**src/rtl/pipeline_step_controller_if.sv**
```systemverilog
// Pipeline step controller bus: run-control requests in, pipeline enable and status out.
//   i_start/i_mode  run request and its mode (0 continuous, 1 step)
//   i_step          single-cycle step request
//   i_halt          halt instruction seen by fetch
//   i_abort         immediate stop
//   o_valid         pipeline enable to every stage
//   o_busy/o_done   run in progress / run finished
//   o_cycle_count   enabled cycles since the last accepted start
//   o_state         raw state encoding
interface pipeline_step_controller_if #(
  parameter int unsigned NB_CYCLES = 32
) ();
  logic                 i_start;
  logic                 i_mode;
  logic                 i_step;
  logic                 i_halt;
  logic                 i_abort;
  logic                 o_valid;
  logic                 o_busy;
  logic                 o_done;
  logic [NB_CYCLES-1:0] o_cycle_count;
  logic [2:0]           o_state;

  modport master (
    output i_start, i_mode, i_step, i_halt, i_abort,
    input  o_valid, o_busy, o_done, o_cycle_count, o_state
  );

  modport slave (
    input  i_start, i_mode, i_step, i_halt, i_abort,
    output o_valid, o_busy, o_done, o_cycle_count, o_state
  );
endinterface

```
**src/rtl/pipeline_step_controller.sv**
```systemverilog
// Run/step controller for a pipelined core: gates the pipeline enable for
// continuous or single-step execution, drains the stages behind fetch after a
// halt, and counts enabled cycles.
//   i_clock  rising-edge clock
//   i_reset  asynchronous active-low reset
//   bus      pipeline_step_controller_if.slave (requests in, enable/status out)
module pipeline_step_controller #(
  parameter int unsigned NB_CYCLES    = 32,
  parameter int unsigned DRAIN_CYCLES = 4
) (
  input logic                       i_clock,
  input logic                       i_reset,
  pipeline_step_controller_if.slave bus
);

  localparam int unsigned DRAIN_W = 4;

  localparam logic [2:0] S_IDLE      = 3'd0;
  localparam logic [2:0] S_RUN       = 3'd1;
  localparam logic [2:0] S_STEP_WAIT = 3'd2;
  localparam logic [2:0] S_STEP_EXEC = 3'd3;
  localparam logic [2:0] S_DRAIN     = 3'd4;
  localparam logic [2:0] S_DONE      = 3'd5;

  logic [2:0]           state_q, state_d;
  logic [DRAIN_W-1:0]   drain_q, drain_d;
  logic [NB_CYCLES-1:0] count_q, count_d;
  logic                 valid_q, valid_d;
  logic                 busy_q, busy_d;
  logic                 done_q, done_d;

  // Next-state, drain counter and cycle counter.
  always_comb begin
    state_d = state_q;
    drain_d = drain_q;
    count_d = count_q;

    // Every enabled cycle counts, including one that is being aborted.
    if (valid_q && (count_q != {NB_CYCLES{1'b1}})) begin
      count_d = count_q + NB_CYCLES'(1);
    end

    case (state_q)
      S_IDLE: begin
        if (bus.i_start) begin
          state_d = bus.i_mode ? S_STEP_WAIT : S_RUN;
          count_d = '0;
        end
      end
      S_RUN: begin
        if (bus.i_halt) begin
          state_d = S_DRAIN;
          drain_d = DRAIN_W'(DRAIN_CYCLES);
        end
      end
      S_STEP_WAIT: begin
        if (bus.i_step) begin
          state_d = S_STEP_EXEC;
        end
      end
      S_STEP_EXEC: begin
        if (bus.i_halt) begin
          state_d = S_DRAIN;
          drain_d = DRAIN_W'(DRAIN_CYCLES);
        end else begin
          state_d = S_STEP_WAIT;
        end
      end
      S_DRAIN: begin
        // drain_q counts remaining drain cycles including the current one.
        if (drain_q <= DRAIN_W'(1)) begin
          state_d = S_DONE;
        end else begin
          drain_d = drain_q - DRAIN_W'(1);
        end
      end
      S_DONE: begin
        state_d = S_DONE;
      end
      default: begin
        state_d = S_IDLE;
      end
    endcase

    // Abort overrides every other transition.
    if (bus.i_abort && (state_q != S_IDLE)) begin
      state_d = S_IDLE;
    end
  end

  // Output decode of the next state so the status flops line up with state_q.
  always_comb begin
    valid_d = 1'b0;
    busy_d  = 1'b0;
    done_d  = 1'b0;
    case (state_d)
      S_RUN:       begin valid_d = 1'b1; busy_d = 1'b1; end
      S_STEP_WAIT: begin busy_d  = 1'b1; end
      S_STEP_EXEC: begin valid_d = 1'b1; busy_d = 1'b1; end
      S_DRAIN:     begin valid_d = 1'b1; busy_d = 1'b1; end
      S_DONE:      begin done_d  = 1'b1; end
      default:     begin valid_d = 1'b0; end
    endcase
  end

  // State and output registers.
  always_ff @(posedge i_clock or negedge i_reset) begin
    if (!i_reset) begin
      state_q <= S_IDLE;
      drain_q <= '0;
      count_q <= '0;
      valid_q <= 1'b0;
      busy_q  <= 1'b0;
      done_q  <= 1'b0;
    end else begin
      state_q <= state_d;
      drain_q <= drain_d;
      count_q <= count_d;
      valid_q <= valid_d;
      busy_q  <= busy_d;
      done_q  <= done_d;
    end
  end

  assign bus.o_valid       = valid_q;
  assign bus.o_busy        = busy_q;
  assign bus.o_done        = done_q;
  assign bus.o_cycle_count = count_q;
  assign bus.o_state       = state_q;

endmodule

```
**src/flat_wrapper.sv**
```systemverilog
// flat-port wrapper written by rule: the top's interface ports become plain ports
module pipeline_step_controller_flat 
#(
  parameter int unsigned NB_CYCLES    = 32,
  parameter int unsigned DRAIN_CYCLES = 4
)
  (i_clock, i_reset, bus_i_start, bus_i_mode, bus_i_step, bus_i_halt, bus_i_abort, bus_o_valid, bus_o_busy, bus_o_done, bus_o_cycle_count, bus_o_state);
  pipeline_step_controller_if #(.NB_CYCLES(NB_CYCLES)) bus_i ();
  input logic i_clock;
  input logic i_reset;
  input wire logic [$bits(bus_i.i_start)-1:0] bus_i_start;
  input wire logic [$bits(bus_i.i_mode)-1:0] bus_i_mode;
  input wire logic [$bits(bus_i.i_step)-1:0] bus_i_step;
  input wire logic [$bits(bus_i.i_halt)-1:0] bus_i_halt;
  input wire logic [$bits(bus_i.i_abort)-1:0] bus_i_abort;
  output wire logic [$bits(bus_i.o_valid)-1:0] bus_o_valid;
  output wire logic [$bits(bus_i.o_busy)-1:0] bus_o_busy;
  output wire logic [$bits(bus_i.o_done)-1:0] bus_o_done;
  output wire logic [$bits(bus_i.o_cycle_count)-1:0] bus_o_cycle_count;
  output wire logic [$bits(bus_i.o_state)-1:0] bus_o_state;
  assign bus_i.i_start = bus_i_start;
  assign bus_i.i_mode = bus_i_mode;
  assign bus_i.i_step = bus_i_step;
  assign bus_i.i_halt = bus_i_halt;
  assign bus_i.i_abort = bus_i_abort;
  assign bus_o_valid = bus_i.o_valid;
  assign bus_o_busy = bus_i.o_busy;
  assign bus_o_done = bus_i.o_done;
  assign bus_o_cycle_count = bus_i.o_cycle_count;
  assign bus_o_state = bus_i.o_state;
  pipeline_step_controller #(.NB_CYCLES(NB_CYCLES), .DRAIN_CYCLES(DRAIN_CYCLES)) u_core (.i_clock(i_clock), .i_reset(i_reset), .bus(bus_i));
endmodule
```
**config.mk**
```make
export PLATFORM = asap7
export DESIGN_NAME = pipeline_step_controller_flat
export DESIGN_NICKNAME = d
export VERILOG_FILES = /design/src/rtl/pipeline_step_controller_if.sv /design/src/rtl/pipeline_step_controller.sv /design/src/flat_wrapper.sv
export SDC_FILE = /design/constraint.sdc
export NUM_CORES = 1
export LEC_CHECK = 0
export BUFFER_PORTS_ARGS = -buffer_cell BUFx2_ASAP7_75t_R
export CAP_MARGIN = 40
export CORE_ASPECT_RATIO = 1.2
export CORE_MARGIN = 2
export CORE_UTILIZATION = 52
export CORNER = TC
export DETAILED_ROUTE_END_ITERATION = 12
export GPL_ROUTABILITY_DRIVEN = 0
export PLACE_DENSITY = 0.77
export SYNTH_ARGS = -nofsm -noshare
export SYNTH_HDL_FRONTEND = slang
export SYNTH_SLANG_ARGS = --single-unit
```
**constraint.sdc**
```tcl
# times in ps, capacitances in fF
create_clock -name i_clock -period 321 [get_ports i_clock]
set_input_delay 48.15 -clock i_clock [delete_from_list [all_inputs] [get_ports i_clock]]
set_output_delay 48.15 -clock i_clock [all_outputs]
set_load 10 [all_outputs]
```
==> results of run 1 <==
-- through the flow --
step	hold WS [ps]	util (%)	worst slack [ps]
6_report	12.4	66.7	9.27
5_1_grt	8.61	66.7	0.713
4_1_cts	2.05	66.6	6.54
3_5_place_dp	68.7	65.7	11.3
3_3_place_gp	68.7	65.7	15.3
2_1_floorplan	27.0	-	2.29
-- state kept, by name (all words and copies together), names as in the netlist --
register	flops
u_core.bus.o_done	1
u_core.drain_q	4
u_core.bus.o_cycle_count	32
u_core.bus.o_valid	1
u_core.bus.o_state	3
u_core.bus.o_busy	1
-- cells by family after synthesis --
kind of cell	Yosys count
AO/OA/AOI/OAI	54
XOR/XNOR	1
buffers and inverters	59
flip-flops	42
other	1
AND/OR/NAND/NOR	106
-- power groups by stage --
stage	logic, W	registers (W)	clock network (W)
final	0.000173	0.000146	0.0000727
after global routing	0.000181	0.000147	0.0000785
after CTS	0.000174	0.000145	0.0000735
after detailed placement	0.000173	0.000149	0
after global placement	0.000172	0.000149	0
after floorplan	0.000157	0.000136	0
-- cell type report --
type                       count  area [µm²]  share of cell area [%]
sequential                    42        15.9                    35.4
timing repair buffer          68        5.29                    11.8
clock buffer                   7       0.510                    1.14
tap                           66        1.92                    4.28
tie                           42        1.84                    4.09
inverter                      48        2.10                    4.67
clock inverter                 1      0.0729                   0.162
multi-input combinational    161        17.3                    38.4
-- final timing paths --
| path | slack [ps] | end |
|---|---|---|
| max in group asynchronous | 258 | u_core.bus.o_cycle_count[14]$_DFF_PN0_ |
| max reg2reg | 9 | u_core.bus.o_cycle_count[20]$_DFF_PN0_ |
| min in group asynchronous | 22 | u_core.bus.o_done$_DFF_PN0_ |
| min | 12 | u_core.bus.o_state[1]$_DFF_PN0_ |
| max | 9 | u_core.bus.o_cycle_count[20]$_DFF_PN0_ |
| min reg2reg | 67 | u_core.drain_q[3]$_DFFE_PN0P_ |
-- Yosys cell counts --
cell	number	area share, %
NOR3x2	1	0.81
BUFx3	1	0.24
INVx1	48	5.8
OR3x1	23	5.6
OR4x2	1	0.32
NOR2x1	14	3.4
AOI221x1	2	1.1
AO32x1	2	0.64
AND5x1	3	0.97
OR4x1	15	4.2
OA31x2	2	1.2
AND2x2	4	0.97
OR5x2	2	0.72
BUFx2	9	1.8
DFFASRHQNx1	42	44
NOR3x1	5	2.2
AO21x1	14	3.4
AND4x1	6	1.7
AND3x1	12	2.9
XNOR2x2	1	0.44
OA21x2	4	1.1
TIEHIx1	1	0.12
AO31x2	1	0.64
OAI21x1	4	1.3
AOI211x1	4	1.9
OA211x2	15	4.8
AOI21x1	6	1.9
NAND3x1	1	0.44
BUFx6f	1	0.40
NAND2x1	7	1.7
OR2x2	8	1.9
OR5x1	4	1.3
-- timing repair --
item,CTS,global route
endpoints found under the hold margin,0,1
setup endpoints to repair,0,2
gates resized for setup,0,1
hold buffers,0,1
-- worst max-delay path, cell delays in order (launching register included) --
cell,delay (ps)
DFFASRHQNx1,79
OR5x2,73
OR2x2,34
OR3x1,42
OR3x1,40
OA211x2,39
-- metal layers --
metal  up-vias  wire, µm
M1        1092         -
M5           0        26
M3         184       401
M7           -         0
M6           0         0
M2        1561       276
M4          31        90
==> out/qor.txt, run 1 <==
die area: 153 µm²
clock power share: 18.6%
DR iter-0 viols: 83
# H-tree levels: 2
layout net count: 375
xor/xnor share of the synthesized area: 0.443%
sequential area share after synthesis: 44.0%
cell row count: 33
most frequent cells in the layout: BUFx2, INVx1, DFFASRHQNx1, TIEHIx1
DR WL/cell: 1.83 µm
RSZ-0062 raised after global routing: false
Distinct cells, synth: 32
Pwr Total: 0.000391 W
Worst EP arrival: 363 ps
Vias: 2868
Root Buffer: BUFx2
GR Util M2: 13.8%
status: finished, final reports clean
Die H: 13.1 µm
I/O pin total: 45
Worst Max-Slew Pin Slew: 190 ps
final hold violations: 0
clock latency on the worst-skew pair: 55 ps
CTS Buf Count: 5
largest family of logic cells by synthesized area: simple AND/OR/NAND/NOR gates
PD cells: 8710 nW/µm²
max-cap viol count: 0
CTS max path bufs: 2
Port Buffer Count: 44
worst vdd ir: 0.00304 V
post-synthesis cell area: 36.2 µm²
final WL: 795 µm
Final period util: 97.1%
Clock transition at path regs: 36 ps
TritonCTS clock tree: built
total global routing overflow: 0
global-route wire length before repair: 1.31 mm
Final Critical Period: 312 ps
Slew Viols, Final: 0
syn avg cell area: 0.138 µm²
Die X: 11.6 µm
Antenna Nets Post-Route: 0
share of post-route cells with drive strength above 1: 31.4%
hold-critical path depth: 2
GR Util M4: 2.43%
Core Box Area: 67.4 µm²
switching fraction of total power: 48.6%
Hold Path Class: in2reg
gr usage total: 6.41%
critical path class: reg2reg
Worst Setup SP: u_core.bus.o_cycle_count[2]$_DFF_PN0_
CP Data Required Time: 372 ps
Placed Cells: 426
Post-CTS Setup Bufs: 0
sequential power share: 37.2%
initial core utilization: 53.8%
Synth Register Bits: 42
vias per std cell: 6.59
Hold Path Origin: bus_i_mode
internal power: 0.000201 W
final setup vio count: 0
M3 Resource Use GR: 13.2%
number of synthesis warnings: 1
Critical Path End Type: flop
Leak: 34.4 nW
Reg2Reg Launch Point: u_core.bus.o_cycle_count[2]$_DFF_PN0_
fin area: 44.9 µm²
number of inserted diodes: 0
area grow syn2layout: 24.1%
leading cell type in the layout, fill and taps excluded: BUFx2
vias in the first global route: 2722
Setup Total Neg Slack: 0 ps
Critical Path Fanout Max: 6
Max Freq: 3210 MHz
Filler cells: 408
R2R cell count: 5
simple-gate share of the synthesized area: 29.1%
DRC viols: 0
largest net degree at the start of global routing: 43
Syn Inst Count: 263
Compound-Gate Fraction of Synth Area: 18.1%
Adder-Cell Fraction of Synth Area: 0%
layer with the highest usage: M2
Setup crit start kind: flop
dpl hpwl: 628 µm
placed cell area: 44.3 µm²
Initial DRT Pass Iterations: 3
Net Sw Power: 0.000190 W
clk_skew: 5.42 ps
Logic pwr share: 44.2%
max_slew headroom: 40.5%
Final Non-Filler Cells: 435
TritonCTS Sinks: 42
(Power assumes the default switching activity.)
==> run 2, diff against run 1 <==
PLACE_DENSITY = not set   (was 0.77)
PLACE_DENSITY_LB_ADDON = 0.25   (was not set)
==> run 2 against run 1 <==
Effect of this change:
- total power increased by 1.1%
- setup slack worse by 4.9 ps
- first-iteration DRC count is 27% higher
- design area is 0.23% higher
- hold slack got worse by 5.9 ps
- register-to-register slack worse by 5 ps
- sequential power about the same
- clock power increased by 5.1%
- critical path type unchanged
==> out/qor.txt, run 2 (synthesis results as in run 1) <==
status: finished, final reports clean (unchanged)
Initial DRT Pass Iterations: 4 (was 3)
clock latency on the worst-skew pair: 58 ps (was 55 ps)
max-cap viol count: 0 (unchanged)
gr usage total: 6.51% (was 6.41%)
Critical Path Fanout Max: 6 (unchanged)
Hold Path Class: in2reg (unchanged)
Critical Path End Type: flop (unchanged)
Top Family by Delay on Critical Path: simple AND/OR/NAND/NOR gates (unchanged)
Hold Path Origin: bus_i_mode (unchanged)
max_slew headroom: 42.1% (was 40.5%)
critical path class: reg2reg (unchanged)
WP buf/inv: 0 (unchanged)
worst vdd ir: 0.00313 V (was 0.00304 V)
Fin Hold WS: 6.55 ps (was 12.4 ps)
Root Buffer: BUFx2 (unchanged)
max reg flops: 32 (unchanged)
CP Depth: 5 (unchanged)
PD cells: 8790 nW/µm² (was 8710 nW/µm²)
Worst Setup SP: u_core.bus.o_cycle_count[1]$_DFF_PN0_ (was u_core.bus.o_cycle_count[2]$_DFF_PN0_)
M3 Resource Use GR: 14.2% (was 13.2%)
CTS max path bufs: 2 (unchanged)
Setup crit start kind: flop (unchanged)
GR Util M2: 13.3% (was 13.8%)
fin area: 45.0 µm² (was 44.9 µm²)
Core Box Area: 67.4 µm² (unchanged)
crit-path cells: OR5x1 > OR2x2 > OR3x1 > OR3x1 > OA211x2 (was OR5x2 > OR2x2 > OR3x1 > OR3x1 > OA211x2)
clk_skew: 7.30 ps (was 5.42 ps)
layer with the highest usage: M3 (was M2)
final setup vio count: 0 (unchanged)
min setup slack post-route: 4.41 ps (was 9.27 ps)
I/O pin total: 45 (unchanged)
Clock transition at path regs: 45 ps (was 36 ps)
Max Freq: 3160 MHz (was 3210 MHz)
GR Util M4: 2.35% (was 2.43%)
flop2flop setup slack: 4 ps (was 9 ps)
initial core utilization: 53.8% (unchanged)
RR Endpoint: u_core.bus.o_cycle_count[20]$_DFF_PN0_ (unchanged)
vias per std cell: 6.67 (was 6.59)
CP Data Required Time: 373 ps (was 372 ps)
DR WL/cell: 1.88 µm (was 1.83 µm)
leading cell type in the layout, fill and taps excluded: BUFx2 (unchanged)
CTS Buf Count: 5 (unchanged)
Leak: 34.6 nW (was 34.4 nW)
Die X: 11.6 µm (unchanged)
Slew Viols, Final: 0 (unchanged)
Worst Max-Slew Pin Slew: 185 ps (was 190 ps)
Port Buffer Count: 44 (unchanged)
Setup Total Neg Slack: 0 ps (unchanged)
R2R cell count: 5 (unchanged)
Vias: 2908 (was 2868)
Reg2Reg Launch Point: u_core.bus.o_cycle_count[1]$_DFF_PN0_ (was u_core.bus.o_cycle_count[2]$_DFF_PN0_)
Finished Core Util: 66.9% (was 66.7%)
total global routing overflow: 0 (unchanged)
CP endpoint: u_core.bus.o_cycle_count[20]$_DFF_PN0_ (unchanged)
TritonCTS Sinks: 42 (unchanged)
layout net count: 376 (was 375)
number of inserted diodes: 0 (unchanged)
Antenna Nets Post-Route: 0 (unchanged)
RSZ-0062 raised after global routing: false (unchanged)
cell row count: 33 (unchanged)
Worst path slowest cell: DFFASRHQNx1 (unchanged)
share of post-route cells with drive strength above 1: 31.4% (about the same)
Final period util: 98.6% (was 97.1%)
Worst EP arrival: 369 ps (was 363 ps)
final hold violations: 0 (unchanged)
area grow syn2layout: 24.4% (was 24.1%)
largest net degree at the start of global routing: 43 (unchanged)
Die H: 13.1 µm (unchanged)
DR iter-0 viols: 105 (was 83)
most frequent cells in the layout: BUFx2, INVx1, DFFASRHQNx1, TIEHIx1, BUFx3 (was BUFx2, INVx1, DFFASRHQNx1, TIEHIx1)
dpl hpwl: 644 µm (was 628 µm)
critical path's largest stage delay: 78 ps (was 79 ps)
global-route wire length before repair: 1.32 mm (was 1.31 mm)
Final Critical Period: 317 ps (was 312 ps)
die area: 153 µm² (unchanged)
final WL: 821 µm (was 795 µm)
vias in the first global route: 2742 (was 2722)
Place WS: 10.1 ps (was 11.3 ps)
# H-tree levels: 2 (unchanged)
DRC viols: 0 (unchanged)
TritonCTS clock tree: built (unchanged)
CTS resizes: 0 (unchanged)
placed cell area: 44.1 µm² (was 44.3 µm²)
Top cell by count, worst path: OR3x1 (unchanged)
==> run 2: cell types whose count changed in the layout (fill, tap and decap cells not counted), sizes merged <==
| cell | before | now |
|---|---|---|
| INV | 49 | 51 |
| BUF | 75 | 74 |
==> run 2: worst min-delay path by stage <==
| stage | to | cells after the start |
|---|---|---|
| floorplan | u_core.bus.o_busy$_DFF_PN0_ | 0 |
| global placement | u_core.bus.o_cycle_count[8]$_DFF_PN0_ | 1 |
| detailed placement | u_core.bus.o_cycle_count[8]$_DFF_PN0_ | 1 |
| CTS | u_core.bus.o_state[2]$_DFF_PN0_ | 2 |
| global route | u_core.bus.o_state[1]$_DFF_PN0_ | 2 |
| finish | u_core.bus.o_state[1]$_DFF_PN0_ | 2 |
==> run 2: cell type report <==
| class | instances | area [µm²] |
|---|---|---|
| Tap cell | 66 | 1.92 |
| Timing Repair Buffer | 69 | 5.38 |
| Fill cell | 403 | 22.3 |
| Multi-Input combinational cell | 161 | 17.3 |
| Inverter | 48 | 2.10 |
| Sequential cell | 42 | 15.9 |
| Tie cell | 42 | 1.84 |
| Clock inverter | 3 | 0.248 |
| Clock buffer | 5 | 0.365 |
==> run 2: layer usage <==
metal  vias up  wire (µm)
M1        1094          -
M2        1563        282
M3         216        430
M4          35         83
M5           0         25
M6           0          0
M7           -          0
==> run 2: power by group <==
group | switching, W | internal, W
combinational | 0.000116 | 0.0000586
sequential | 0.0000249 | 0.000120
clock | 0.0000557 | 0.0000207
==> run 2: what timing repair did <==
action,4_1_cts,5_1_grt
setup buffers,0,3
hold buffers,0,1
endpoints found under the setup margin,0,4
endpoints found under the hold margin,0,1
==> run 2: stage by stage <==
| step | std cells | power [W] |
|---|---|---|
| global placement | 424 | 0.000321 |
| floorplan | 304 | 0.000293 |
| finish | 436 | 0.000396 |
| CTS | 432 | 0.000396 |
| detailed placement | 424 | 0.000323 |
| global route | 436 | 0.000411 |
==> run 2: worst register-to-register path: cells and delay by family, from the launching register on <==
family             cells  stage delay [ps]
AOI/OAI and AO/OA      1               39
DFF                    1               78
and+or+nand+nor        4              194
==> run 3, diff against run 2 <==
ABC_CLOCK_PERIOD_IN_PS = 321   (was not set)
CORE_MARGIN = 1   (was 2)
PLACE_DENSITY = 0.78   (was not set)
PLACE_DENSITY_LB_ADDON = not set   (was 0.25)
==> run 3 against run 2 <==
Effect of this change:
- clock skew up 0.27 ps
- hold slack improved by 4.7 ps
- register-to-register slack better by 3 ps
- setup slack gained 3.0 ps
- global-route usage grew 2.5 points
- die area down 30%
- clock-buffer cell count up 3
- sequential power barely moved
- via count is 0.14% higher
- fmax up 0.96%
- design area is 0.65% higher
- flip-flop and latch count unchanged
==> out/qor.txt, run 3 (synthesis results as in run 1) <==
initial core utilization: 53.8% (unchanged)
critical path class: reg2reg (unchanged)
max-cap viol count: 0 (unchanged)
status: finished, final reports clean (unchanged)
Leak: 35.2 nW (was 34.6 nW)
Die X: 9.62 µm (was 11.6 µm)
RSZ-0062 raised after global routing: false (unchanged)
Finished Core Util: 67.3% (was 66.9%)
Logic pwr share: 42.5% (was 44.1%)
Setup crit start kind: flop (unchanged)
I/O pin total: 45 (unchanged)
min setup slack post-route: 7.42 ps (was 4.41 ps)
flop2flop setup slack: 7 ps (was 4 ps)
area grow syn2layout: 25.2% (was 24.4%)
final hold violations: 0 (unchanged)
vias per std cell: 6.66 (was 6.67)
clock power share: 22.3% (was 19.3%)
final WL: 753 µm (was 821 µm)
# H-tree levels: 2 (unchanged)
Die H: 11.1 µm (was 13.1 µm)
RR Endpoint: u_core.bus.o_cycle_count[20]$_DFF_PN0_ (unchanged)
number of inserted diodes: 0 (unchanged)
dpl hpwl: 578 µm (was 644 µm)
clk_skew: 7.57 ps (was 7.30 ps)
DR WL/cell: 1.72 µm (was 1.88 µm)
hold-critical path depth: 2 (unchanged)
sequential power share: 35.2% (was 36.6%)
cell row count: 33 (unchanged)
Final Critical Period: 314 ps (was 317 ps)
total global routing overflow: 0 (unchanged)
share of post-route cells with drive strength above 1: 31.5% (was 31.4%)
die area: 107 µm² (was 153 µm²)
internal power: 0.000222 W (was 0.000199 W)
Reg2Reg Launch Point: u_core.bus.o_cycle_count[2]$_DFF_PN0_ (was u_core.bus.o_cycle_count[1]$_DFF_PN0_)
Worst EP arrival: 364 ps (was 369 ps)
Vias: 2912 (was 2908)
DRC viols: 0 (unchanged)
Net Sw Power: 0.000190 W (was 0.000197 W)
Setup Total Neg Slack: 0 ps (unchanged)
Worst Hold End: u_core.bus.o_state[1]$_DFF_PN0_ (unchanged)
leading cell type in the layout, fill and taps excluded: BUFx2 (unchanged)
CP Data Required Time: 371 ps (was 373 ps)
Antenna Nets Post-Route: 0 (unchanged)
clock latency on the worst-skew pair: 57 ps (was 58 ps)
max reg flops: 32 (unchanged)
CTS resizes: 0 (unchanged)
Fin Hold WS: 11.3 ps (was 6.55 ps)
largest net degree at the start of global routing: 43 (unchanged)
max_slew headroom: 42.8% (was 42.1%)
Critical Path End Type: flop (unchanged)
R2R cell count: 5 (unchanged)
CTS Buf Count: 5 (unchanged)
worst vdd ir: 0.00318 V (was 0.00313 V)
Port Buffer Count: 44 (unchanged)
TritonCTS Sinks: 42 (unchanged)
gr usage total: 8.96% (was 6.51%)
Critical Path Fanout Max: 6 (unchanged)
Hold Path Class: in2reg (unchanged)
layout net count: 377 (was 376)
TritonCTS clock tree: built (unchanged)
Core Box Area: 67.4 µm² (unchanged)
DR iter-0 viols: 76 (was 105)
Worst Max-Slew Pin Slew: 183 ps (was 185 ps)
Slew Viols, Final: 0 (unchanged)
most frequent cells in the layout: BUFx2, INVx1, DFFASRHQNx1, TIEHIx1, BUFx3 (unchanged)
Filler cells: 384 (was 403)
Place WS: 14.9 ps (was 10.1 ps)
final setup vio count: 0 (unchanged)
CTS max path bufs: 2 (unchanged)
vias in the first global route: 2691 (was 2742)
Root Buffer: BUFx2 (unchanged)
PD cells: 9090 nW/µm² (was 8790 nW/µm²)
Hold Path Origin: bus_i_mode (unchanged)
Clock transition at path regs: 38 ps (was 45 ps)
Max Freq: 3190 MHz (was 3160 MHz)
Final period util: 97.7% (was 98.6%)
Initial DRT Pass Iterations: 4 (unchanged)
switching fraction of total power: 46.2% (was 49.7%)
global-route wire length before repair: 1.22 mm (was 1.32 mm)
==> run 3: worst max path at each step <==
stage                                                 startpoint                                endpoint  slack [ps]  cells after the start
after detailed placement   u_core.bus.o_cycle_count[2]$_DFF_PN0_  u_core.bus.o_cycle_count[20]$_DFF_PN0_          15                      5
final                      u_core.bus.o_cycle_count[2]$_DFF_PN0_  u_core.bus.o_cycle_count[20]$_DFF_PN0_           7                      5
after global routing       u_core.bus.o_cycle_count[2]$_DFF_PN0_  u_core.bus.o_cycle_count[20]$_DFF_PN0_         0.4                      5
after global placement     u_core.bus.o_cycle_count[2]$_DFF_PN0_  u_core.bus.o_cycle_count[20]$_DFF_PN0_          16                      5
after CTS                  u_core.bus.o_cycle_count[2]$_DFF_PN0_  u_core.bus.o_cycle_count[20]$_DFF_PN0_           7                      5
after floorplan           u_core.bus.o_cycle_count[21]$_DFF_PN0_  u_core.bus.o_cycle_count[19]$_DFF_PN0_           2                      6
==> run 3: timing repair <==
action                                  4_1_cts  5_1_grt
endpoints found under the setup margin        0        2
hold buffers                                  0        1
hold endpoints to repair                      0        1
setup buffers                                 0        2
==> run 3: power by group through the flow <==
| stage | clock [W] | combinational (W) | sequential (W) |
|---|---|---|---|
| after global routing | 0.0000966 | 0.000183 | 0.000147 |
| after detailed placement | 0 | 0.000173 | 0.000149 |
| after CTS | 0.0000916 | 0.000173 | 0.000145 |
| after floorplan | 0 | 0.000157 | 0.000136 |
| after global placement | 0 | 0.000171 | 0.000148 |
| final | 0.0000918 | 0.000175 | 0.000145 |
==> run 3: cell type report <==
cell class	instances	area (µm²)	share of cell area (%)
multi-input combinational	161	17.3	38.1
sequential	42	15.9	35.1
timing repair buffer	70	5.47	12.1
inverter	48	2.10	4.63
tap	66	1.92	4.25
tie	42	1.84	4.05
clock buffer	8	0.816	1.80
==> run 3: metal layers <==
metal	vias up	GRT usage (%)	wire, µm
M5	0	2.46	23
M4	30	3.03	87
M3	205	18.3	381
M6	0	0	0
M1	1096	-	-
M7	-	0	0
M2	1581	20.1	260
==> run 3: per-stage QoR <==
step                area (µm²)  cells  power (W)
global placement          44.3    426   0.000319
global route              45.3    437   0.000426
finish                    45.3    437   0.000412
CTS                       45.1    434   0.000410
detailed placement        44.3    426   0.000322
floorplan                 38.0    304   0.000293
==> run 3: critical path: stages, from the launching register on <==
cell and delay [ps]:
DFFASRHQNx1 76, OR5x1 72, OR2x2 37, OR3x1 41, OR3x1 41, OA211x2 40
